`src/rtl/vec_tap_accumulator.sv`:
```
// Lane-wise accumulator for the SIMD FIR datapath: sums a programmed number of
// 256-bit adder beats per lane (mod 2^16) and hands one result to writeback.
//
// state | meaning
// IDLE  | waiting for start; in_ready low
// ACCUM | accepting beats, one per cycle, until taps_q have been summed
// HOLD  | result presented on out_data until out_ready
module vec_tap_accumulator #(
    parameter int LANES  = 16,
    parameter int LANE_W = 16,
    parameter int TAP_W  = 5
) (
    input  logic                    clk,
    input  logic                    rst_n,
    input  logic                    start,
    input  logic [TAP_W-1:0]        num_taps,
    input  logic                    clear,
    input  logic                    in_valid,
    output logic                    in_ready,
    input  logic [LANES*LANE_W-1:0] in_data,
    output logic                    out_valid,
    input  logic                    out_ready,
    output logic [LANES*LANE_W-1:0] out_data,
    output logic                    busy
);

    localparam int DATA_W = LANES * LANE_W;

    typedef enum logic [1:0] {IDLE, ACCUM, HOLD} state_t;

    state_t             state;
    state_t             state_nxt;
    logic [DATA_W-1:0]  acc;
    logic [DATA_W-1:0]  sum;
    logic [TAP_W-1:0]   count;
    logic [TAP_W-1:0]   taps_q;
    logic               beat;
    logic               last_beat;

    assign in_ready  = (state == ACCUM);
    assign out_valid = (state == HOLD);
    assign busy      = (state != IDLE);
    assign beat      = in_valid && in_ready;
    assign last_beat = beat && (count == taps_q - 1'b1);

    // Each lane adds independently; carries out of a lane are dropped.
    always_comb begin
        sum = '0;
        for (int i = 0; i < LANES; i++) begin
            sum[i*LANE_W +: LANE_W] = acc[i*LANE_W +: LANE_W] + in_data[i*LANE_W +: LANE_W];
        end
    end

    always_ff @(posedge clk or negedge rst_n) begin
        if (!rst_n) begin
            state <= IDLE;
        end else begin
            state <= state_nxt;
        end
    end

    always_comb begin
        state_nxt = state;
        if (clear) begin
            state_nxt = IDLE;
        end else begin
            unique case (state)
                IDLE: begin
                    if (start) begin
                        state_nxt = (num_taps == '0) ? HOLD : ACCUM;
                    end
                end
                ACCUM: begin
                    if (last_beat) begin
                        state_nxt = HOLD;
                    end
                end
                HOLD: begin
                    if (out_ready) begin
                        state_nxt = IDLE;
                    end
                end
                default: state_nxt = IDLE;
            endcase
        end
    end

    always_ff @(posedge clk or negedge rst_n) begin
        if (!rst_n) begin
            acc      <= '0;
            count    <= '0;
            taps_q   <= '0;
            out_data <= '0;
        end else if (clear) begin
            acc      <= '0;
            count    <= '0;
            out_data <= '0;
        end else begin
            unique case (state)
                IDLE: begin
                    if (start) begin
                        taps_q <= num_taps;
                        acc    <= '0;
                        count  <= '0;
                        if (num_taps == '0) begin
                            out_data <= '0;
                        end
                    end
                end
                ACCUM: begin
                    if (beat) begin
                        acc   <= sum;
                        count <= count + 1'b1;
                        if (last_beat) begin
                            out_data <= sum;
                        end
                    end
                end
                default: begin
                end
            endcase
        end
    end

endmodule
```
`config.mk`:
```
export PLATFORM = asap7
export DESIGN_NAME = vec_tap_accumulator
export DESIGN_NICKNAME = d
export VERILOG_FILES = /design/src/rtl/vec_tap_accumulator.sv
export SDC_FILE = /design/constraint.sdc
export NUM_CORES = 1
export LEC_CHECK = 0
export ABC_CLOCK_PERIOD_IN_PS = 440
export BUFFER_PORTS_ARGS = -buffer_cell BUFx2_ASAP7_75t_R
export CORE_MARGIN = 1.5
export CORE_UTILIZATION = 33
export CORNER = TC
export DETAILED_ROUTE_END_ITERATION = 7
export HOLD_SLACK_MARGIN = 8.0
export PLACE_DENSITY = 0.55
export SLEW_MARGIN = 25
export SYNTH_ARGS = -nofsm -noshare
export SYNTH_HDL_FRONTEND = slang
export SYNTH_SLANG_ARGS = --single-unit
```
`constraint.sdc`:
```
# times in ps, capacitances in fF
create_clock -name clk -period 440 [get_ports clk]
set_clock_uncertainty 10 [all_clocks]
set_input_delay 66 -clock clk [delete_from_list [all_inputs] [get_ports clk]]
set_output_delay 66 -clock clk [all_outputs]
set_load 1 [all_outputs]
```
======== After elaboration in Yosys (flattened, before gate mapping) ========
Index checks and enable logic that the tools add are counted.
storage, ports and cells
  input bits .............................. 267
  word-level logic and storage cells ...... 62
  register bits ........................... 524
cells by class
  bitwise gates (word level) .............. 1
  mux-type cells .......................... 20
  eq/ne operators ......................... 8
  reductions and logical operators ........ 10
  add/subtract/negate cells ............... 18
operators with widths
  kind                 count
  $mux 256             8
  $pmux 256 s2         2
  $add 16x16->16       16
  $mux 5               3
  $mux 2               5
  $pmux 5 s2           1
  $ne 3x2->1 const B   3
  $reduce_and 3->1     3
  $ne 3x3->1 const B   2
  $pmux 2 s3           1
  $add 5x1->5 const B  1
  $eq 5x5->1           1
  $logic_not 5->1      1
  $reduce_and 5->1     1
  $sub 5x1->5 const B  1
  $reduce_bool 3->1    1
  $eq 2x1->1 const B   1
  $eq 2x2->1 const B   1
  $logic_and 1x1->1    2
  $logic_not 2->1      1
  $reduce_bool 2->1    1
  $not 1->1            1

======== Depth between registers and ports, before layout ========
Gate-level depths: netlist of the first run.
  depth after elaboration ................. 7
  mapped depth ............................ 11
  gate-level depth less buffers ........... 8

======== Worst setup path before layout of the first run ========
OpenSTA, ideal clock, no wires.
  kind .................................... input to register
  start ................................... input in_data[227]
  end ..................................... register out_data[236]
  required time ........................... 401.4 ps
  setup slack ............................. 83.7 ps
  buffers on the path ..................... 0
  library setup time ...................... 28.6 ps
  stages on the path ...................... 8
  arrival time ............................ 317.7 ps
  path through ............................ XNOR2x2 AND2x2 AO32x1 AO221x1 AO221x2 AO221x1 XNOR2x1 OAI22x1
on the way
  cells in the longest elaborated chain, start to end .. 5
RTL lines
  element               line  source
  start, declared       20    input logic [LANES*LANE_W-1:0] in_data,
  $add 16x16->16        50    sum[i*LANE_W +: LANE_W] = acc[i*LANE_W +: LANE_W] + in_data[i*LANE_W +: LANE_W];
  $mux 256              114   if (last_beat) begin
  $mux 256              111   if (beat) begin
  $pmux 256 s2          99    unique case (state)
  $mux 256              94    end else if (clear) begin
  end signal, assigned  115   out_data <= sum;
  end, declared         23    output logic [LANES*LANE_W-1:0] out_data,
Every way passes these cells. The select of a mux whose other input is x is not followed.
A chain may end at the register's enable or synchronous reset.

======== Worst setup path after layout of the first run ========
  start ................................... register taps_q[0]
  end ..................................... register out_data[0]
on the way
  cells in the longest elaborated chain, start to end .. 5
RTL lines
  element                            line  source
  start, declared                    36    logic [TAP_W-1:0] taps_q;
  start signal, assigned             102   taps_q <= num_taps;
  $sub 5x1->5                        44    assign last_beat = beat && (count == taps_q - 1'b1);
  $eq 5x5->1                         44
  $logic_and 1x1->1                  44
  $ne 3x2->1 (no source line)        n/a
  $reduce_and 5->1 (no source line)  n/a
Every way passes these cells.

==> results of run 1 <==
-- how the worst min path moves through the flow --
stage / start / end / slack, ps / cells past startpoint
2_1_floorplan: rst_n / acc[0]$_DFFE_PN0P_ / 35 / 0
3_3_place_gp: acc[15]$_DFFE_PN0P_ / acc[15]$_DFFE_PN0P_ / 46 / 1
3_5_place_dp: acc[255]$_DFFE_PN0P_ / acc[255]$_DFFE_PN0P_ / 46 / 1
4_1_cts: num_taps[2] / taps_q[2]$_DFFE_PN0P_ / 8 / 4
5_1_grt: num_taps[2] / taps_q[2]$_DFFE_PN0P_ / 9 / 4
6_report: in_data[111] / acc[111]$_DFFE_PN0P_ / 16 / 4
-- sequential cells by signal, indices dropped and copies added (netlist names) --
signal / flops
state: 2
count: 5
acc: 256
taps_q: 5
out_data: 256
-- tightest hold or removal path: cells and delay by family --
kind | cells | cell delay [ps]
xor+xnor | 1 | 27
compound gates | 1 | 7
buf+inv | 1 | 18
simple gates | 1 | 17
-- metrics by stage --
stage	total power [W]	hold slack [ps]	cells	setup slack (ps)
2_1_floorplan	0.002953	34.84	4662	83.68
3_3_place_gp	0.003386	45.77	5472	34.14
3_5_place_dp	0.003388	46.36	5472	36.20
4_1_cts	0.004626	8.036	5614	27.67
5_1_grt	0.004787	9.283	5617	11.93
6_report	0.004594	16.45	5617	27.54
-- routing by layer --
metal  vias to the layer above  GRT usage, %
M7                           -             0
M6                           0             0
M5                           4         1.955
M4                         355         2.966
M3                        2210         17.81
M2                       24360         22.48
M1                       15600             -
-- where the power goes --
part | leakage, nW | switching [W] | total [W] | internal, W
Clock | 22.1 | 0.000553 | 0.00121 | 0.000660
Combinational | 414 | 0.00106 | 0.00208 | 0.00102
Sequential | 76.1 | 0.000134 | 0.00130 | 0.00116
-- cells by family after synthesis --
| logic type | synth area share (%) |
|---|---|
| AOI/OAI and AO/OA | 22.05 |
| xor gates and xnor gates | 14.52 |
| adders and majority gates | 1.222 |
| buffers and inverters | 7.152 |
| DFF | 35.57 |
| other | 0.007834 |
| and+or+nand+nor | 19.47 |
-- timing repair --
action | in CTS | in global routing
hold endpoints to repair | 134 | 0
setup buffers | 0 | 0
hold buffers | 80 | 0
-- cell usage in the layout, fill, tap and decap left out, types with 39 or more instances in the layout --
cell,n
AO221x1,39
AND2x2,434
DFFASRHQNx1,524
INVx1,581
NAND2x1,66
XOR2x2,153
AO22x1,90
BUFx2,610
AND4x1,59
AO32x1,83
OA211x2,79
OAI22x1,50
OAI21x1,49
TIEHIx1,524
NOR2x1,106
OR3x1,58
XNOR2x2,348
AO21x1,541
AND3x1,290
OR2x2,149
MAJx2,52
-- final cells by class --
| type | count | share of cell area [%] |
|---|---|---|
| Multi-Input combinational cell | 2863 | 49.34 |
| Sequential cell | 524 | 30.65 |
| Timing Repair Buffer | 685 | 8.513 |
| Inverter | 581 | 3.921 |
| Tie cell | 524 | 3.536 |
| Clock buffer | 55 | 2.133 |
| Tap cell | 378 | 1.701 |
| Clock inverter | 7 | 0.2092 |
==> run summary, run 1 <==
Max incr delay on CP: 77 ps
M3 WL: 7115 um
Layout net count: 5,482
Worst reg2reg startpoint: taps_q[0]$_DFFE_PN0P_
Final core occ: 38.68%
All-Layer GR Usage: 9.229%
MaxCap Viol Count: 0
CORE AREA: 0.001675 mm^2
Top-Level Pins: 526
M4 WL: 1536 um
Netlist Area Pre-Place: 558.4 um^2
GPL Wtd Cong: 0.5712
Die Span X: 44.13 um
Reg2Reg Capture Point: out_data[0]$_DFFE_PN0P_
Area Growth Syn to Fin: 16.07%
Cell Pwr Density: 7088 mW/mm^2
R2R cell count: 9
Routed WL: 15,520 um
Top cells by count, synth: INVx1, AO21x1, DFFASRHQNx1
Worst Setup End Kind: register
Wire length on M2: 6315 um
Final Slew Violations: 0
Fill cells: 8,391
H-tree depth: 2
Area leader, netlist: DFFASRHQNx1
Clock-pin slew on the worst setup and hold paths: 16 ps
First-pass GRT wire length: 22,780 um
Synth Warn #: 1
Design Area, Final: 648.1 um^2
Die height: 44.13 um
Root Buffer: BUFx8
Grt ovf: 0
Share of cells above drive strength 1: 39.80%
Distinct cells, synth: 45
Slew margin rel.: 40.58%
Synth area leaders: DFFASRHQNx1, XNOR2x2, AO21x1, AND2x2, INVx1
Drt first pass iters: 4
Clk sink count: 524
Worst Max-Slew Pin Slew: 190.1 ps
Drt via density: 7.572
Row Count: 151
Hold Path Class: in2reg
Flop2flop setup slack: 28 ps
Crit path depth: 9
Die area: 0.001948 mm^2
Routed WL per cell: 2.763 um
Top FF cell, synth: DFFASRHQNx1
DRC viols: 0
Final Hold Viols: 0
Startpoint types: register
Post-synth top area share: 35.57%
Fmax: 2.424 GHz
Max VDD drop: 0.003064 V
Period utilisation layout: 93.74%
Count leader, synth: INVx1
Worst path cell trace: AND2x2 -> XNOR2x2 -> OA21x2 -> AND4x1 -> OA211x2 -> BUFx6f -> BUFx6f -> AND4x1 -> AO21x1
Latest clock arrival within the worst-skew pair: 103 ps
CTS tree: built
TritonCTS buffer count: 36
Status: finished, final reports clean
Area occupied by multi-input gates: 319.8 um^2
Crit path from: taps_q[0]$_DFFE_PN0P_
Mean post-synth cell area: 0.1349 um^2
Tmin final: 412.5 ps
Worst Path Buf+Inv: 2
Worst EP required: 506 ps
Via count: 42,530
Antenna fix cells: 0
Buffers on Ports: 525
Initial core utilization: 33.33%
Post-DP HPWL: 11,550 um
Final ANT Viol Nets: 0
Placed cell areas: 625.8 um^2
Asr flop ratio synth: 100.0%
Pin count of the biggest net entering global routing: 93
Fin Setup TNS: 0 ps
Vias in the first global route: 37,690
Critical path type: reg2reg
CP Capture Point: out_data[0]$_DFFE_PN0P_
Final setup fails: 0
Initial drt markers: 880
Synth Instances: 4,139
CP max FO: 26
Register area: 198.6 um^2
Critical Path AT: 479 ps
Number of gates resized after CTS: 0
CTS Buffer Depth: 3
Master of the slowest instance on the critical path: DFFASRHQNx1
Largest delay contributor family on the critical path: simple AND/OR/NAND/NOR gates
Sequential-to-total area share from yosys stat: 35.57%
#FFs+latches synth: 524
RSZ-0062 raised after global routing: no
Leak: 511.8 nW
(Power assumes the default switching activity.)
==> run 2: changes to the inputs <==
SETUP_SLACK_MARGIN = 40.0   (was unset)
==> run 2 against run 1 <==
Total power rose by 1.1%. Worst hold slack improved by 1.2 ps. Register-to-register slack improved by 9 ps. Maximum frequency rose by 2.1%. Non-clock buffer count rose by 23. Critical path type unchanged. Critical endpoint unchanged.
==> run summary, run 2 (synthesis results as in run 1) <==
Design Area, Final: 651.8 um^2 (+0.57%)
Post-DP HPWL: 11,550 um (unchanged)
Buffers on Ports: 525 (unchanged)
Grt ovf: 0 (unchanged)
Leak: 518.1 nW (+1.2%)
Die height: 44.13 um (unchanged)
DRC viols: 0 (unchanged)
Most common cell on crit path: AND4x1
Drt first pass iters: 4 (unchanged)
CP max FO: 26 (unchanged)
First-pass GRT wire length: 22,880 um (+0.46%)
Startpoint types: register
Max incr delay on CP: 75 ps (-3 ps)
Clk sink count: 524 (unchanged)
Drt via density: 7.600 (+0.37%)
Die area: 0.001948 mm^2 (unchanged)
Period utilisation layout: 91.77% (-2.0 points)
Root Buffer: BUFx8
Worst Hold Margin: 17.64 ps (+1.183 ps)
Area Growth Syn to Fin: 16.73%
Fmax: 2.477 GHz (+2.1%)
DP Cell Count: 5,472 (unchanged)
Share of cells above drive strength 1: 40.14% (+0.34 points)
Initial drt markers: 872 (-0.91%)
All-Layer GR Usage: 9.284% (+0.055 points)
CTS Buffer Depth: 3 (unchanged)
Antenna fix cells: 0 (unchanged)
Final setup fails: 0 (unchanged)
Biggest regs: acc x256, out_data x256
Slew margin rel.: 35.63% (-5.0 points)
Via count: 42,870 (+0.79%)
Worst Setup End Kind: register
Critical path type: reg2reg
Final Hold Viols: 0 (unchanged)
Pin count of the biggest net entering global routing: 93 (unchanged)
Critical Path AT: 470 ps (-8 ps)
Clock-pin slew on the worst setup and hold paths: 16 ps (about the same)
Worst Path Buf+Inv: 2 (unchanged)
Max VDD drop: 0.003070 V (+0.20%)
Cell Pwr Density: 7124 mW/mm^2 (+0.51%)
Master of the slowest instance on the critical path: DFFASRHQNx1
RSZ-0062 raised after global routing: yes
Routed WL: 15,730 um (+1.4%)
Worst reg2reg startpoint: taps_q[1]$_DFFE_PN0P_
Die Span X: 44.13 um (unchanged)
CORE AREA: 0.001675 mm^2 (unchanged)
H-tree depth: 2 (unchanged)
Tot Pwr: 0.004644 W (+1.1%)
Top-Level Pins: 526 (unchanged)
Status: finished, final reports clean
Commonest non-fill, non-tap cell in the layout: BUFx2
Row Count: 151 (unchanged)
Most frequent cells in the layout: BUFx2, INVx1, AO21x1, DFFASRHQNx1, TIEHIx1
Fin Setup TNS: 0 ps (unchanged)
Final Slew Violations: 0 (unchanged)
Final Non-Filler Cells: 5,640 (+0.41%)
Initial core utilization: 33.33% (unchanged)
Routed WL per cell: 2.790 um (+0.97%)
Tmin final: 403.8 ps (-8.674 ps)
Worst path cell trace: AND2x2 -> XNOR2x2 -> OA21x2 -> AND4x1 -> OA211x2 -> BUFx6f -> BUFx12f -> AND4x1 -> AO21x1
Final ANT Viol Nets: 0 (unchanged)
Hold path startpoint: in_data[111]
CTS tree: built
Hold Path Class: in2reg
Latest clock arrival within the worst-skew pair: 102 ps (about the same)
MaxCap Viol Count: 0 (unchanged)
Vias in the first global route: 37,710 (+0.048%)
GPL Wtd Cong: 0.5712 (unchanged)
Crit path from: taps_q[1]$_DFFE_PN0P_
Layout net count: 5,505 (+0.42%)
Worst EP required: 507 ps (about the same)
TritonCTS buffer count: 36 (unchanged)
Largest delay contributor family on the critical path: simple AND/OR/NAND/NOR gates
Worst Max-Slew Pin Slew: 206.0 ps (+15.85 ps)
Placed cell areas: 625.8 um^2 (unchanged)
[run 2: changes by cell type in the layout (fill, tap and decap cells not counted), moves of 2 or more]
cell     delta
BUFx3      +14
BUFx12f     +8
BUFx6f      -5
BUFx16f     +2
BUFx4       +2
[run 2: path summary, 6_finish.rpt]
| path | to | slack, ps | cells past startpoint |
|---|---|---|---|
| max in group asynchronous | out_data[176]$_DFFE_PN0P_ | 285 | 5 |
| setup / recovery | out_data[0]$_DFFE_PN0P_ | 36 | 9 |
| hold reg to reg | acc[255]$_DFFE_PN0P_ | 46 | 1 |
| hold / removal | acc[111]$_DFFE_PN0P_ | 18 | 4 |
| min in group asynchronous | acc[64]$_DFFE_PN0P_ | 28 | 4 |
| setup reg to reg | out_data[0]$_DFFE_PN0P_ | 36 | 9 |
[run 2: cell type report]
cell class,count,area [um^2]
multi-input cells,2863,319.9
inverters,581,25.43
fillers,8405,1024
clock inverters,7,1.356
clock buffers,55,13.82
tie cells,524,22.92
flip-flops and latches,524,198.6
repair buffers,708,58.77
well taps,378,11.02
[run 2: per-stage QoR]
step,util [%],setup WS (ps)
after floorplan,-,83.68
after global placement,37.35,34.14
after detailed placement,37.35,36.20
after CTS,38.69,39.08
after global routing,38.90,29.87
final,38.90,36.21
[run 2: tightest hold or removal path: cells and delay by family]
family	cells	cell delay (ps)
AOI/OAI and AO/OA	1	7
xor gates and xnor gates	1	27
buffers and inverters	1	18
and+or+nand+nor	1	17
[run 2: power by group]
group	total (W)	internal (W)	switching, W
Combinational	0.00213	0.00106	0.00108
Sequential	0.00130	0.00116	0.000133
Clock	0.00122	0.000660	0.000555
[run 2: per-layer routing]
metal	wire length (um)	vias to the layer above	part of all wire (%)	global-route usage (%)
M7	0	-	0	0
M6	0	0	0	0
M5	562	4	3.6	1.995
M4	1555	361	9.9	2.932
M3	7214	2228	46	17.90
M2	6402	24620	41	22.65
M1	-	15650	-	-
[run 2: repair_timing]
action / CTS / global route
setup buffers: 5 / 12
hold buffers: 81 / 0
endpoints found under the hold margin: 134 / 0
pin swaps: 0 / 8
gates resized for setup: 8 / 12
cloned: 3 / 2
endpoints found under the setup margin: 26 / 154
